$ cat config.mk
export PLATFORM = ihp-sg13g2
export DESIGN_NAME = ysyx_210457_bus_arbiter_n_flat
export DESIGN_NICKNAME = d
export VERILOG_FILES = /design/src/rtl/ysyx_210457_bus_arbiter_n_pkg.sv /design/src/rtl/ysyx_210457_bus_arbiter_n_if.sv /design/src/rtl/ysyx_210457_arb_pick.sv /design/src/rtl/ysyx_210457_bus_arbiter_n.sv /design/src/flat_wrapper.sv
export SDC_FILE = /design/constraint.sdc
export NUM_CORES = 1
export LEC_CHECK = 0
export CORE_ASPECT_RATIO = 1.25
export CORE_UTILIZATION = 55
export CTS_CLUSTER_DIAMETER = 30
export DETAILED_ROUTE_END_ITERATION = 8
export DONT_BUFFER_PORTS = 1
export PLACE_DENSITY = 0.73
export SYNTH_ARGS = -nofsm -noshare
export SYNTH_HDL_FRONTEND = slang
export SYNTH_SLANG_ARGS = --single-unit
$ cat constraint.sdc
create_clock -name clock -period 1.8 [get_ports clock]
set_clock_uncertainty 0.1 [all_clocks]
set_input_delay 0.27 -clock clock [delete_from_list [all_inputs] [get_ports clock]]
set_output_delay 0.27 -clock clock [all_outputs]
set_load 0.01 [all_outputs]
$ cat src/rtl/ysyx_210457_bus_arbiter_n_pkg.sv
// Shared encodings for the N-master bus arbiter.
// Access sizes, FSM states and zero constants.
package ysyx_210457_bus_arbiter_n_pkg;

    localparam logic [1:0] SIZE_B = 2'd0;
    localparam logic [1:0] SIZE_H = 2'd1;
    localparam logic [1:0] SIZE_W = 2'd2;
    localparam logic [1:0] SIZE_D = 2'd3;

    typedef enum logic [1:0] {
        ARB_IDLE  = 2'd0,
        ARB_ISSUE = 2'd1,
        ARB_WAIT  = 2'd2
    } arb_state_e;

    localparam logic [31:0] ZERO_ADDR = 32'h0;
    localparam logic [63:0] ZERO_WORD = 64'h0;

endpackage

$ cat src/rtl/ysyx_210457_bus_arbiter_n_if.sv
// Master-side request/response bundle and bridge port.
// slave: arbiter view; master: environment view.
interface ysyx_210457_bus_arbiter_n_if #(
    parameter int NUM_M  = 2,
    parameter int ADDR_W = 32,
    parameter int DATA_W = 64,
    parameter int ID_W   = 4
);
    logic [NUM_M-1:0]        m_valid;
    logic [NUM_M-1:0]        m_write;
    logic [NUM_M*ADDR_W-1:0] m_addr;
    logic [NUM_M*DATA_W-1:0] m_wdata;
    logic [NUM_M*2-1:0]      m_size;
    logic [NUM_M-1:0]        m_flush;
    logic [NUM_M-1:0]        m_ready;
    logic [NUM_M-1:0]        m_rvalid;
    logic [DATA_W-1:0]       m_rdata;

    logic                    bus_valid;
    logic                    bus_ready;
    logic [ADDR_W-1:0]       bus_addr;
    logic [DATA_W-1:0]       bus_wdata;
    logic                    bus_write;
    logic [1:0]              bus_size;
    logic [ID_W-1:0]         bus_id;
    logic                    bus_rvalid;
    logic [ID_W-1:0]         bus_rid;
    logic [DATA_W-1:0]       bus_rdata;
    logic                    busy;

    modport slave (
        input  m_valid, m_write, m_addr, m_wdata, m_size, m_flush,
        output m_ready, m_rvalid, m_rdata,
        output bus_valid, bus_addr, bus_wdata, bus_write,
        output bus_size, bus_id,
        input  bus_ready, bus_rvalid, bus_rid, bus_rdata,
        output busy
    );

    modport master (
        output m_valid, m_write, m_addr, m_wdata, m_size, m_flush,
        input  m_ready, m_rvalid, m_rdata,
        input  bus_valid, bus_addr, bus_wdata, bus_write,
        input  bus_size, bus_id,
        output bus_ready, bus_rvalid, bus_rid, bus_rdata,
        input  busy
    );

endinterface

$ cat src/rtl/ysyx_210457_arb_pick.sv
// Rotating priority picker: first set request at or after start.
// start=0 gives plain lowest-index-wins priority.
module ysyx_210457_arb_pick #(
    parameter int N  = 2,
    parameter int IW = 4
) (
    input  logic [N-1:0]  req,
    input  logic [IW-1:0] start,
    output logic [N-1:0]  gnt,
    output logic [IW-1:0] idx,
    output logic          any
);

    logic [2*N-1:0] rot;
    logic [IW:0]    pos;

    // Rotate so the start position sits at bit 0, then scan upward.
    always_comb begin
        rot = {req, req} >> start;
        any = 1'b0;
        idx = '0;
        pos = '0;
        for (int k = 0; k < N; k++) begin
            if (!any && rot[k]) begin
                any = 1'b1;
                pos = {1'b0, start} + (IW+1)'(k);
                if (pos >= (IW+1)'(N))
                    pos = pos - (IW+1)'(N);
                idx = pos[IW-1:0];
            end
        end
    end

    // Decode the winning index back to a one-hot grant.
    always_comb begin
        gnt = '0;
        for (int i = 0; i < N; i++)
            gnt[i] = any && (idx == IW'(i));
    end

endmodule

$ cat src/rtl/ysyx_210457_bus_arbiter_n.sv
// N-master arbiter in front of the single AXI bridge port.
// Define ARB_ROUND_ROBIN_EN for rotating instead of fixed priority.
module ysyx_210457_bus_arbiter_n
    import ysyx_210457_bus_arbiter_n_pkg::*;
#(
    parameter int NUM_M  = 2,
    parameter int ADDR_W = 32,
    parameter int DATA_W = 64,
    parameter int ID_W   = 4
) (
    input  logic                        clock,
    input  logic                        reset,
    ysyx_210457_bus_arbiter_n_if.slave  arb
);

    arb_state_e        state_q, state_d;
    logic [ID_W-1:0]   grant_q, grant_d;
    logic              drop_q, drop_d;
    logic [ADDR_W-1:0] addr_q, addr_d;
    logic [DATA_W-1:0] wdata_q, wdata_d;
    logic              write_q, write_d;
    logic [1:0]        size_q, size_d;

    logic [NUM_M-1:0]  req;
    logic [NUM_M-1:0]  pick_gnt;
    logic [ID_W-1:0]   pick_idx;
    logic              pick_any;
    logic [ID_W-1:0]   start;
    logic [NUM_M-1:0]  grant_oh;
    logic              flush_g;
    logic              fwd;
    logic [NUM_M-1:0]  ready;

    // A flushing master never competes in the same cycle.
    assign req = arb.m_valid & ~arb.m_flush;

`ifdef ARB_ROUND_ROBIN_EN
    logic [ID_W-1:0] last_q;

    assign start = (last_q == ID_W'(NUM_M-1)) ? '0 : last_q + 1'b1;

    // Remember the last winner so the search starts just past it.
    always_ff @(posedge clock) begin
        if (reset)
            last_q <= '0;
        else if (state_q == ARB_IDLE && pick_any)
            last_q <= pick_idx;
    end
`else
    assign start = '0;
`endif

    ysyx_210457_arb_pick #(
        .N  (NUM_M),
        .IW (ID_W)
    ) u_pick (
        .req   (req),
        .start (start),
        .gnt   (pick_gnt),
        .idx   (pick_idx),
        .any   (pick_any)
    );

    // One-hot view of the held grant for flush and response routing.
    always_comb begin
        grant_oh = '0;
        for (int i = 0; i < NUM_M; i++)
            grant_oh[i] = (grant_q == ID_W'(i));
    end

    assign flush_g = |(arb.m_flush & grant_oh);

    // Next-state, request capture and handshake outputs.
    always_comb begin
        state_d = state_q;
        grant_d = grant_q;
        drop_d  = drop_q;
        addr_d  = addr_q;
        wdata_d = wdata_q;
        write_d = write_q;
        size_d  = size_q;
        ready   = '0;
        fwd     = 1'b0;
        unique case (state_q)
            ARB_IDLE: begin
                drop_d = 1'b0;
                if (pick_any) begin
                    grant_d = pick_idx;
                    state_d = ARB_ISSUE;
                    for (int i = 0; i < NUM_M; i++) begin
                        if (pick_gnt[i]) begin
                            addr_d  = arb.m_addr[i*ADDR_W +: ADDR_W];
                            wdata_d = arb.m_wdata[i*DATA_W +: DATA_W];
                            write_d = arb.m_write[i];
                            size_d  = arb.m_size[i*2 +: 2];
                        end
                    end
                end
            end
            ARB_ISSUE: begin
                if (arb.bus_ready) begin
                    // Bridge took it; a same-cycle flush only drops the reply.
                    state_d = ARB_WAIT;
                    if (flush_g)
                        drop_d = 1'b1;
                    else
                        ready = grant_oh;
                end else if (flush_g) begin
                    state_d = ARB_IDLE;
                end
            end
            ARB_WAIT: begin
                if (flush_g)
                    drop_d = 1'b1;
                if (arb.bus_rvalid && arb.bus_rid == grant_q) begin
                    state_d = ARB_IDLE;
                    drop_d  = 1'b0;
                    fwd     = !drop_q && !flush_g;
                end
            end
            default: state_d = ARB_IDLE;
        endcase
    end

    // State and request registers.
    always_ff @(posedge clock) begin
        if (reset) begin
            state_q <= ARB_IDLE;
            grant_q <= '0;
            drop_q  <= 1'b0;
            addr_q  <= ADDR_W'(ZERO_ADDR);
            wdata_q <= DATA_W'(ZERO_WORD);
            write_q <= 1'b0;
            size_q  <= SIZE_B;
        end else begin
            state_q <= state_d;
            grant_q <= grant_d;
            drop_q  <= drop_d;
            addr_q  <= addr_d;
            wdata_q <= wdata_d;
            write_q <= write_d;
            size_q  <= size_d;
        end
    end

    assign arb.m_ready   = ready;
    assign arb.m_rvalid  = fwd ? grant_oh : '0;
    assign arb.m_rdata   = fwd ? arb.bus_rdata : DATA_W'(ZERO_WORD);
    assign arb.bus_valid = (state_q == ARB_ISSUE);
    assign arb.bus_addr  = addr_q;
    assign arb.bus_wdata = wdata_q;
    assign arb.bus_write = write_q;
    assign arb.bus_size  = size_q;
    assign arb.bus_id    = grant_q;
    assign arb.busy      = (state_q != ARB_IDLE);

endmodule

$ cat src/flat_wrapper.sv
// flat-port wrapper written by rule: the top's interface ports become plain ports
module ysyx_210457_bus_arbiter_n_flat import ysyx_210457_bus_arbiter_n_pkg::*;
#(
    parameter int NUM_M  = 2,
    parameter int ADDR_W = 32,
    parameter int DATA_W = 64,
    parameter int ID_W   = 4
)
  (clock, reset, arb_m_valid, arb_m_write, arb_m_addr, arb_m_wdata, arb_m_size, arb_m_flush, arb_m_ready, arb_m_rvalid, arb_m_rdata, arb_bus_valid, arb_bus_addr, arb_bus_wdata, arb_bus_write, arb_bus_size, arb_bus_id, arb_bus_ready, arb_bus_rvalid, arb_bus_rid, arb_bus_rdata, arb_busy);
  ysyx_210457_bus_arbiter_n_if #(.NUM_M(NUM_M), .ADDR_W(ADDR_W), .DATA_W(DATA_W), .ID_W(ID_W)) arb_i ();
  input  logic clock;
  input  logic reset;
  input wire logic [$bits(arb_i.m_valid)-1:0] arb_m_valid;
  input wire logic [$bits(arb_i.m_write)-1:0] arb_m_write;
  input wire logic [$bits(arb_i.m_addr)-1:0] arb_m_addr;
  input wire logic [$bits(arb_i.m_wdata)-1:0] arb_m_wdata;
  input wire logic [$bits(arb_i.m_size)-1:0] arb_m_size;
  input wire logic [$bits(arb_i.m_flush)-1:0] arb_m_flush;
  output wire logic [$bits(arb_i.m_ready)-1:0] arb_m_ready;
  output wire logic [$bits(arb_i.m_rvalid)-1:0] arb_m_rvalid;
  output wire logic [$bits(arb_i.m_rdata)-1:0] arb_m_rdata;
  output wire logic [$bits(arb_i.bus_valid)-1:0] arb_bus_valid;
  output wire logic [$bits(arb_i.bus_addr)-1:0] arb_bus_addr;
  output wire logic [$bits(arb_i.bus_wdata)-1:0] arb_bus_wdata;
  output wire logic [$bits(arb_i.bus_write)-1:0] arb_bus_write;
  output wire logic [$bits(arb_i.bus_size)-1:0] arb_bus_size;
  output wire logic [$bits(arb_i.bus_id)-1:0] arb_bus_id;
  input wire logic [$bits(arb_i.bus_ready)-1:0] arb_bus_ready;
  input wire logic [$bits(arb_i.bus_rvalid)-1:0] arb_bus_rvalid;
  input wire logic [$bits(arb_i.bus_rid)-1:0] arb_bus_rid;
  input wire logic [$bits(arb_i.bus_rdata)-1:0] arb_bus_rdata;
  output wire logic [$bits(arb_i.busy)-1:0] arb_busy;
  assign arb_i.m_valid = arb_m_valid;
  assign arb_i.m_write = arb_m_write;
  assign arb_i.m_addr = arb_m_addr;
  assign arb_i.m_wdata = arb_m_wdata;
  assign arb_i.m_size = arb_m_size;
  assign arb_i.m_flush = arb_m_flush;
  assign arb_m_ready = arb_i.m_ready;
  assign arb_m_rvalid = arb_i.m_rvalid;
  assign arb_m_rdata = arb_i.m_rdata;
  assign arb_bus_valid = arb_i.bus_valid;
  assign arb_bus_addr = arb_i.bus_addr;
  assign arb_bus_wdata = arb_i.bus_wdata;
  assign arb_bus_write = arb_i.bus_write;
  assign arb_bus_size = arb_i.bus_size;
  assign arb_bus_id = arb_i.bus_id;
  assign arb_i.bus_ready = arb_bus_ready;
  assign arb_i.bus_rvalid = arb_bus_rvalid;
  assign arb_i.bus_rid = arb_bus_rid;
  assign arb_i.bus_rdata = arb_bus_rdata;
  assign arb_busy = arb_i.busy;
  ysyx_210457_bus_arbiter_n #(.NUM_M(NUM_M), .ADDR_W(ADDR_W), .DATA_W(DATA_W), .ID_W(ID_W)) u_core (.clock(clock), .reset(reset), .arb(arb_i));
endmodule
Word-level counts from Yosys, hierarchy flattened
Index checks and enable logic that the tools add are counted.

Register bits: 106. Input bits: 274. Output and inout port bits: 173. Logic and storage cells: 65.

Eq/ne operators: 9. Muxes and demuxes: 27. Bitwise operators: 3. Reductions and logical operators: 19.

Operators by type and width (number): 64-bit 2-to-1 mux (3); 32-bit 2-to-1 mux (2); 2-bit 2-to-1 mux (10); 1-bit 2-to-1 mux (10); 4-bit by 1-bit == test with 1-bit output (second input constant) (2); 4-bit logical NOT (2); 2-bit case mux with 3 select lines (1); 3-bit AND reduction (2); 1-bit logical AND (5); 2-bit AND (2); 4-bit == test (1); 2-bit by 1-bit != test with 1-bit output (second input constant) (2); 2-bit AND reduction (2); 2-bit nonzero test (2); 1-bit logical NOT (3); 3-bit by 1-bit != test with 1-bit output (second input constant) (1); 1-bit case mux with 3 select lines (1); 3-bit nonzero test (1); 2-bit by 1-bit == test with 1-bit output (second input constant) (1); 2-bit == test (second input constant) (1); 2-bit logical NOT (1); 2-bit != test (second input constant) (1); 2-bit NOT (1); 2-bit OR reduction (1).

Depth between registers and ports, before layout
Gate-level depths: netlist of run 1.

Depth after elaboration: 10. Depth in mapped cells: 8. Gate-level depth less buffers: 5.

Cells and area by module
From an unflattened synthesis of run 1, not the netlist that was laid out.

Cell total of the unflattened synthesis: 689. Area, all modules: 11084.2 µm².

Modules (own cells, without submodules): ysyx_210457_bus_arbiter_n (times used 1, cells an instance 676, area each 10959.0 µm², sequential area each 5192.8 µm²); ysyx_210457_arb_pick (times used 1, cells an instance 13, area each 125.2 µm², sequential area each 0.0 µm²).

Least setup slack after synthesis of run 1
Ideal clock, no wire load.

Path kind: register to output. Start: register u_core.grant_q[0] (netlist: u_core.arb.bus_id[0]). End: output port arb_m_rdata[20]. Arrival time: 1115 ps. Data required time: 1430 ps. Slack: 315 ps. Cell stages (with the launch flop): 8. Cell sequence: dfrbpq_1 -> buf_2 -> xnor2_1 -> nand4_1 -> nor4_2 -> buf_8 -> buf_8 -> and2_1.

Cells in the longest elaborated chain, start to end: 8.

RTL lines: from (decl) (RTL line ysyx_210457_bus_arbiter_n.sv:17) `logic [ID_W-1:0] grant_q, grant_d;`; from (signal assigned) (RTL line ysyx_210457_bus_arbiter_n.sv:137) `grant_q <= grant_d;`; 4-bit by 1-bit == test with 1-bit output / 4-bit logical NOT (equally long branches) (RTL line ysyx_210457_bus_arbiter_n.sv:68) `grant_oh[i] = (grant_q == ID_W'(i));`; 2-bit AND (RTL line ysyx_210457_bus_arbiter_n.sv:71) `assign flush_g = |(arb.m_flush & grant_oh);`; 2-bit OR reduction (RTL line ysyx_210457_bus_arbiter_n.sv:71); 1-bit logical NOT (RTL line ysyx_210457_bus_arbiter_n.sv:118) `fwd = !drop_q && !flush_g;`; 1-bit logical AND (RTL line ysyx_210457_bus_arbiter_n.sv:118); 1-bit 2-to-1 mux (*) (RTL line ysyx_210457_bus_arbiter_n.sv:115) `if (arb.bus_rvalid && arb.bus_rid == grant_q) begin`; 1-bit 2-to-1 mux (*) (RTL line ysyx_210457_bus_arbiter_n.sv:84) `unique case (state_q)`; 64-bit 2-to-1 mux (*) (RTL line ysyx_210457_bus_arbiter_n.sv:148) `assign arb.m_rdata = fwd ? arb.bus_rdata : DATA_W'(ZERO_WORD);`; to (decl) (RTL line flat_wrapper.sv:21) `output wire logic [$bits(arb_i.m_rdata)-1:0] arb_m_rdata;`.

Mark *: on every way between the ends. The rest lies on a longest branch, timed or not.

Worst setup path after layout of run 1
Start: register u_core.grant_q[0] (netlist: u_core.arb.bus_id[0]). End: output port arb_m_rdata[39].

Same word-level chain as after synthesis.

==> impl_metrics.ini, run 1 <==
[yosys]
synth.largest_area_cell = dfrbpq_1
synth_ff_type = dfrbpq_1
synth_area_leaders = dfrbpq_1 50%, a21oi_1 18%, o21ai_1 9.2%
avgSynthCellArea_sq_um = 14.91
synthCells = 671
yosys_warnings = 1
synth-seq-cells = 103
syn_area_sq_mm = 0.01000
synth_cell_types = 22
yosysTopAreaCellShare_pct = 50.44
ys_seq_area_share_pct = 50.44

[hold_path]
min_path_cells = 2
min_path_type = in2reg
hold_end = u_core.arb.bus_wdata[53]$_SDFFE_PP0P_
hold_start = arb_m_wdata[117]

[timing]
drv_fanout = 1
hold_ws_ps = -2.019
period_share_pct = 105.6
drv_slew = 0
tightest_slew_ps = 229.9
layout_setup_ws_ps = -100.7
grt_setup_unrepaired = yes
period_minus_slack_ps = 1901
finalHoldViolations = 1
max_freq_mhz = 526.1
slew_headroom_pct = 90.83
tns_ps = -2894
setup_violations = 44

[layout]
final_common_cell = a21oi_1
drive_above_1_share_pct = 8.298
syn_to_final_growth_pct = 38.48
most-common-layout-cells = 203 x a21oi_1, 103 x tiehi, 102 x dfrbpq_1
final_nets = 1219
finalInstanceArea_sq_mm = 0.01385
ff_latch_area_sq_mm = 0.005048
layout.cells.non_filler = 952
diodes = 0
fillCellCount = 688
multiInputGateArea_sq_mm = 0.004389

[power_and_ir_drop]
p_seq_share_pct = 57.2
p_comb_share_pct = 10.5
p_switching_uw = 1227
p_int_uw = 5026
p_leak_uw = 0.3645
power_uw = 6253
switching_share_pct = 19.62
clkPwrFrac_pct = 32.3
max-vdd-ir-drop_mv = 13.84
powerDensity_mw_per_mm2 = 451.3

[place]
dpl.hpwl_um = 25970
dpl-instance-area_sq_mm = 0.01108
dp.cells = 823
gp_congestion = 0.6385
io_buffer_count = 0

[floorplan]
io_pins = 447
core_sq_mm = 0.01769
die_area_sq_mm = 0.02891
start_util_pct = 56.55
die_y_um = 185.8
rows = 39
die_width_um = 155.6
nWellTaps = 0

[global_routing]
grt_max_degree = 17
overflow = 0
groute.usage.overall_pct = 15.44
grt_pass1_vias = 5891
grt_first_pass_wirelength_um = 48820
antenna_found_initial = 0

[route]
drc_errors = 0
first_iter_violations = 489
final_antenna_net_count = 0
routed_wl_um = 34800
num_vias = 6163
firstDrtPassIters = 4
vias_per_cell = 6.474
avgRoutedWirePerCell_um = 36.55

[outcome]
status = finished, violations left
violations = hold timing, fanout limit, setup timing

[setup_path]
critPathTopFamily = simple AND/OR/NAND/NOR gates
crit_buf_inv = 6
worstPathArrival_ps = 1530
crit_chain = xnor2_1 -> nand4_1 -> nor4_2 -> buf_2 -> buf_8 -> buf_16 -> buf_16 -> buf_16 -> buf_16 -> and2_2
r2r_setup_slack_ps = 130
slowest_delay_ps = 190
cpMostUsedCell = buf_16
r2r_cells = 9
critPathMaxFanout = 8
critical-path-slowest-cell = dfrbpq_2
worstPathRequired_ps = 1430
r2r_end = u_core.arb.bus_wdata[39]$_SDFFE_PP0P_
start_kind = flop
rr_startpoint = u_core.state_q[1]$_SDFFE_PP0P_
critical_path_class = reg2out
cp-end-kind = output pin

[flow_run]
drv_cap = 0

[clocking]
htree_levels = 4
cts_sinks = 103
clk_pin_slew_ps = 30
clock_latency_ps = 290
cts_tree = built
numCtsBuffers = 17
ctsRootBufferMaster = buf_8
cts_max_path_buffers = 2
## registers in the layout, indices dropped and copies added, names as in the netlist
signal / count
u_core.state_q: 2
u_core.arb.bus_addr: 32
u_core.drop_q: 1
u_core.arb.bus_id: 1
u_core.arb.bus_write: 1
u_core.arb.bus_size: 2
u_core.arb.bus_wdata: 64
## worst register-to-register path: cells and delay by family (launching register included)
| kind | cells | stage delay (ps) |
|---|---|---|
| buffers and inverters | 5 | 740 |
| AOI/OAI and AO/OA | 3 | 400 |
| DFF | 1 | 180 |
| and+or+nand+nor | 1 | 130 |
## worst max path at each step
stage | start | end | slack, ps | cells past startpoint
2_1_floorplan | u_core.arb.bus_id[0]$_SDFFE_PP0P_ | arb_m_rdata[20] | 320 | 7
3_3_place_gp | arb_bus_rid[2] | arb_m_rdata[20] | -220 | 10
6_report | u_core.arb.bus_id[0]$_SDFFE_PP0P_ | arb_m_rdata[39] | -100 | 10
3_5_place_dp | arb_bus_rid[0] | arb_m_rdata[20] | -320 | 10
5_1_grt | u_core.arb.bus_id[0]$_SDFFE_PP0P_ | arb_m_rdata[39] | -180 | 10
4_1_cts | u_core.arb.bus_id[0]$_SDFFE_PP0P_ | arb_m_rdata[20] | -30 | 10
## cells in the mapped netlist (3+ instances only)
| cell type | count |
|---|---|
| a21oi_1 | 203 |
| and2_1 | 66 |
| buf_1 | 49 |
| buf_2 | 13 |
| buf_8 | 5 |
| dfrbpq_1 | 103 |
| inv_1 | 5 |
| nand2_1 | 100 |
| nand2b_1 | 5 |
| nor2_1 | 6 |
| nor2b_1 | 3 |
| nor3_1 | 3 |
| o21ai_1 | 101 |
## final cells by class
class	instances	share of cell area, %
clock buffer	17	5.409
sequential	103	36.43
clock inverter	9	0.3536
inverter	5	0.1964
tie	106	5.553
multi-input combinational	494	31.68
timing repair buffer	218	20.38
## power groups by stage
stage,logic (uW),registers (uW),clock network [uW]
CTS,621,3580,2050
global placement,463,3600,0
global route,721,3590,2130
detailed placement,482,3600,0
floorplan,339,3530,0
finish,655,3580,2020
## metrics by stage
stage / setup slack (ps) / utilization, %
2_1_floorplan: 315.2 / -
3_3_place_gp: -218.6 / 62.64
3_5_place_dp: -320.4 / 62.64
4_1_cts: -25.26 / 77.95
5_1_grt: -178.5 / 78.32
6_report: -100.7 / 78.32
## logic make-up (layout without fill, tap and decap cells)
family	after synthesis	count (layout)	share of synthesized area [%]
flops	103	103	50.44
other cells	2	106	0.1451
xor+xnor	1	1	0.1451
buf+inv	72	249	6.184
compound gates	305	305	27.67
mux	1	1	0.1814
simple gates	187	187	15.23
## per-layer routing
| layer | vias up | routed length, um | GRT usage, % |
|---|---|---|---|
| Metal5 | - | 66 | 0 |
| Metal4 | 6 | 2048 | 1.201 |
| Metal3 | 361 | 15060 | 22.82 |
| Metal2 | 2953 | 17620 | 39.81 |
| Metal1 | 2843 | - | - |
## what timing repair did
item | CTS | global route
hold buffers | 97 | 1
pin swaps | 26 | 10
gates resized for setup | 51 | 15
setup buffers | 4 | 3
hold endpoints to repair | 100 | 1
setup endpoints to repair | 37 | 59
No activity file was read; power rests on OpenSTA's default activity.
==> run 2: changes to the inputs <==
--- a/constraint.sdc
+++ b/constraint.sdc
@@ -4,2 +4,2 @@
 set_output_delay 0.27 -clock clock [all_outputs]
-set_load 0.01 [all_outputs]
+set_load 0.1 [all_outputs]
==> run 2 against run 1 <==
- the flow finishes with violations (fanout limit, setup timing)
- clock-buffer cell count stayed put
- worst setup slack got worse by 13 ps
- highest routed layer unchanged
- die area unchanged
- register-to-register slack got worse by 50 ps
- critical path depth down 1
- utilization rose by 9.9 points
==> impl_metrics.ini, run 2 (synthesized netlist as in run 1, its figures left out) <==
[outcome]
status = finished, violations left
violations = fanout limit, setup timing

[timing]
finalHoldViolations = 0
drv_slew = 0
drv_fanout = 1
period_share_pct = 106.3
slew_headroom_pct = 78.93
layout_setup_ws_ps = -113.8
tns_ps = -4329
setup_violations = 66
period_minus_slack_ps = 1914
tightest_slew_ps = 528.2
max_freq_mhz = 522.5
hold_ws_ps = 12.58
grt_setup_unrepaired = yes

[power_and_ir_drop]
max-vdd-ir-drop_mv = 24.97
switching_share_pct = 29.21
p_int_uw = 5017
powerDensity_mw_per_mm2 = 453.9
p_comb_share_pct = 10.4
p_switching_uw = 2070
p_leak_uw = 0.3285
p_seq_share_pct = 60.9
clkPwrFrac_pct = 28.7

[clocking]
ctsRootBufferMaster = buf_8
htree_levels = 4
clock_latency_ps = 290
cts_tree = built
cts_max_path_buffers = 2
numCtsBuffers = 17
clk_pin_slew_ps = 30
cts_sinks = 103

[floorplan]
die_width_um = 155.6
die_y_um = 185.8
start_util_pct = 56.55
core_sq_mm = 0.01769
io_pins = 447
rows = 39
die_area_sq_mm = 0.02891
nWellTaps = 0

[global_routing]
grt_first_pass_wirelength_um = 55810
grt_util_metal4_pct = 2.386
groute.usage.overall_pct = 18.05
grt_use_metal2_pct = 44.91
grt_pass1_vias = 6311
busiest_layer = Metal2
grt_max_degree = 17
overflow = 0
use_metal3_pct = 27.18
antenna_found_initial = 0

[route]
firstDrtPassIters = 5
drc_errors = 0
vias_per_cell = 7.130
avgRoutedWirePerCell_um = 43.94
num_vias = 7187
first_iter_violations = 926
routed_wl_um = 44290
final_antenna_net_count = 0

[layout]
largest_reg_flops = 64
diodes = 0
most-common-layout-cells = 203 x a21oi_1, 103 x tiehi, 102 x dfrbpq_1
final_nets = 1275
fillCellCount = 480
layout.cells.non_filler = 1008
drive_above_1_share_pct = 14.38
final_common_cell = a21oi_1
syn_to_final_growth_pct = 56.08

[place]
dpl.hpwl_um = 29520
dp.cells = 879
io_buffer_count = 0
post-place-ws_ps = 44.41
gp_congestion = 0.6187

[setup_path]
rr_startpoint = u_core.state_q[0]$_SDFFE_PP0P_
r2r_setup_slack_ps = 80
critical-path-slowest-cell = nand4_1
start_kind = flop
slowest_delay_ps = 210
crit_chain = xnor2_1 -> nand4_1 -> nor4_2 -> buf_2 -> buf_8 -> buf_16 -> buf_8 -> and2_2 -> buf_16
worstPathArrival_ps = 1540
r2r_end = u_core.arb.bus_wdata[49]$_SDFFE_PP0P_
worstPathRequired_ps = 1430
critPathTopFamily = buffers and inverters
r2r_cells = 8
critical_path_class = reg2out
cp-end-kind = output pin
critPathMaxFanout = 4
crit_buf_inv = 5

[flow_run]
drv_cap = 0

[hold_path]
hold_start = arb_m_wdata[119]
min_path_type = in2reg
hold_end = u_core.arb.bus_wdata[55]$_SDFFE_PP0P_
min_path_cells = 2
[run 2: layer usage]
metal   share of wire (%)  routed length (um)
Metal2                 47               20840
Metal3                 42               18550
Metal4                 11                4788
Metal5               0.26                 116
[run 2: layout make-up]
class	instances	area [sq um]	share of cell area [%]
sequential	103	5048	32.33
timing repair buffer	274	4578	29.32
multi-input combinational	494	4394	28.14
tie	106	769.3	4.927
clock buffer	17	749.3	4.799
clock inverter	9	48.99	0.3137
inverter	5	27.22	0.1743
[run 2: how the worst max path moves through the flow]
| stage | from | to | slack, ps | cells past startpoint |
|---|---|---|---|---|
| final | u_core.arb.bus_id[0]$_SDFFE_PP0P_ | arb_m_rdata[58] | -110 | 9 |
| after global routing | u_core.arb.bus_id[0]$_SDFFE_PP0P_ | arb_m_rdata[58] | -190 | 9 |
| after CTS | u_core.arb.bus_id[0]$_SDFFE_PP0P_ | arb_m_rdata[1] | -100 | 7 |
| after detailed placement | arb_bus_rid[2] | arb_m_rdata[2] | 40 | 6 |
| after global placement | arb_bus_rid[0] | arb_m_rdata[3] | 180 | 6 |
| after floorplan | u_core.arb.bus_id[0]$_SDFFE_PP0P_ | arb_m_rdata[30] | -80 | 7 |
[run 2: per-stage QoR]
step | power (uW) | instance area [sq um] | util (%)
after floorplan | 4626 | 10820 | -
after detailed placement | 4839 | 12790 | 72.32
final | 7088 | 15610 | 88.27
after global placement | 4814 | 12790 | 72.32
after CTS | 6963 | 15170 | 85.73
after global routing | 7242 | 15610 | 88.27
[run 2: what timing repair did]
item	in CTS	in global routing
endpoints found under the hold margin	93	5
gates cloned	0	0
setup buffers	5	3
gates resized for setup	17	32
setup endpoints to repair	59	66
pin swaps	26	36
hold buffers	90	5
[run 2: power groups by stage]
stage               clock [uW]  sequential [uW]  combinational (uW)
floorplan                    0             4260                 370
global placement             0             4320                 490
detailed placement           0             4330                 510
CTS                       2020             4300                 643
global route              2130             4330                 790
finish                    2040             4310                 740
==> run 3: changes to the inputs <==
Settings changed: SETUP_SLACK_MARGIN from default to 0.3.
==> run 3 against run 2 <==
- the flow still finishes with violations (fanout limit, setup timing)
- utilization increased by 9.2 points
- sequential share of layout area decreased by 3.0 points
- sequential power about the same
- non-clock buffer count increased by 28
- critical path type is now reg2reg
- largest cell class is now buffers
- largest power group unchanged
- highest routed layer unchanged
==> impl_metrics.ini, run 3 (synthesized netlist as in run 1, its figures left out) <==
[timing]
drv_slew = 0
setup_violations = 68
drv_fanout = 1
finalHoldViolations = 0
slew_headroom_pct = 78.68
period_minus_slack_ps = 2388
period_share_pct = 132.7
grt_setup_unrepaired = yes
layout_setup_ws_ps = -588.0
tns_ps = -21680
max_freq_mhz = 418.8
tightest_slew_ps = 534.7

[place]
dpl.hpwl_um = 30980
post-place-ws_ps = -26.95
gp_congestion = 0.6237
io_buffer_count = 0
dpl-instance-area_sq_mm = 0.01392

[layout]
diodes = 0
most-common-layout-cells = 200 x a21oi_1, 103 x tiehi, 101 x o21ai_1
syn_to_final_growth_pct = 72.29
fillCellCount = 164
final_common_cell = a21oi_1
drive_above_1_share_pct = 20.85
largest_reg_flops = 64
final_nets = 1303
finalInstanceArea_sq_mm = 0.01724

[route]
dr_wl_metal3_um = 23050
vias_per_cell = 8.193
routed_wl_um = 58850
first_iter_violations = 1582
drt-metal2-wl_um = 23400
drc_errors = 0
final_antenna_net_count = 0
firstDrtPassIters = 5
dr_wl_metal4_um = 11840
avgRoutedWirePerCell_um = 56.81
num_vias = 8488
top_layer = Metal5

[floorplan]
core_sq_mm = 0.01769
nWellTaps = 0
start_util_pct = 56.55
rows = 39
io_pins = 447
die_area_sq_mm = 0.02891
die_width_um = 155.6
die_y_um = 185.8

[outcome]
violations = fanout limit, setup timing
status = finished, violations left

[global_routing]
grt_max_degree = 17
overflow = 0
grt_first_pass_wirelength_um = 65940
groute.usage.overall_pct = 21.84
grt_pass1_vias = 6818
antenna_found_initial = 0

[setup_path]
rr_startpoint = u_core.arb.bus_id[0]$_SDFFE_PP0P_
cp-end-kind = flop
critPathMaxFanout = 2
cpMostUsedCell = buf_1
crit_buf_inv = 19
critPathLaunch = u_core.arb.bus_id[0]$_SDFFE_PP0P_
worstPathRequired_ps = 1820
start_kind = flop
worstPathArrival_ps = 2410
slowest_delay_ps = 230
critical-path-slowest-cell = nor4_2
crit_chain = xnor2_1 -> nand4_1 -> buf_1 -> buf_1 -> buf_1 -> buf_2 -> buf_1 -> buf_1 -> buf_1 -> buf_1 -> buf_1 -> buf_1 -> buf_1 -> buf_1 -> buf_1 -> buf_2 -> buf_8 -> buf_8 -> buf_8 -> buf_8 -> buf_8 -> a21oi_2 -> nor4_2
critical_path_class = reg2reg
critPathTopFamily = buffers and inverters

[clocking]
cts_tree = built
numCtsBuffers = 17
ctsRootBufferMaster = buf_8
clock_latency_ps = 300
cts_max_path_buffers = 2
clk_pin_slew_ps = 30
htree_levels = 4
cts_sinks = 103

[power_and_ir_drop]
p_leak_uw = 0.3180
powerDensity_mw_per_mm2 = 424.9
power_uw = 7324
max-vdd-ir-drop_mv = 12.47

[hold_path]
hold_start = arb_m_addr[63]
min_path_type = in2reg

[flow_run]
drv_cap = 0
==> run 3: stage by stage <==
| step | std cells | hold WS, ps | util (%) |
|---|---|---|---|
| final | 1036 | 2.425 | 97.44 |
| after detailed placement | 877 | 236.5 | 78.70 |
| after global routing | 1036 | -14.79 | 97.44 |
| after CTS | 1025 | 5.717 | 94.18 |
| after floorplan | 775 | 201.8 | - |
| after global placement | 875 | 219.3 | 78.62 |
==> run 3: path summary, 6_finish.rpt <==
| path | endpoint | slack, ps | cells after the start |
|---|---|---|---|
| worst max-delay path | u_core.drop_q$_SDFFE_PP0P_ | -590 | 23 |
| worst min-delay path | u_core.arb.bus_addr[31]$_SDFFE_PP0P_ | 2 | 2 |
| worst max register to register | u_core.drop_q$_SDFFE_PP0P_ | -590 | 23 |
| worst min register to register | u_core.state_q[0]$_SDFFE_PP0P_ | 320 | 1 |
==> run 3: cell type report <==
type                       instances  area (sq um)  share of cell area, %
clock buffer                      17         749.3                  4.347
multi-input combinational        494          4500                  26.11
sequential                       103          5051                  29.31
inverter                           5         27.22                 0.1579
tie                              106         769.3                  4.463
timing repair buffer             302          6091                  35.34
clock inverter                     9         48.99                 0.2842
==> run 3: timing repair <==
action,4_1_cts,5_1_grt
hold endpoints to repair,100,0
setup endpoints to repair,69,167
resized for setup,27,53
setup buffers,25,11
pin swaps,13,20
hold buffers,97,0
==> run 3: routing by layer <==
layer | up-vias | track usage [%]
Metal5 | - | 0
Metal4 | 108 | 4.614
Metal3 | 1301 | 31.02
Metal2 | 4079 | 55.03
Metal1 | 3000 | -
==> run 3: report_power, final <==
part	switching, uW	internal [uW]
combinational	559	309
clock	774	1350
sequential	944	3390
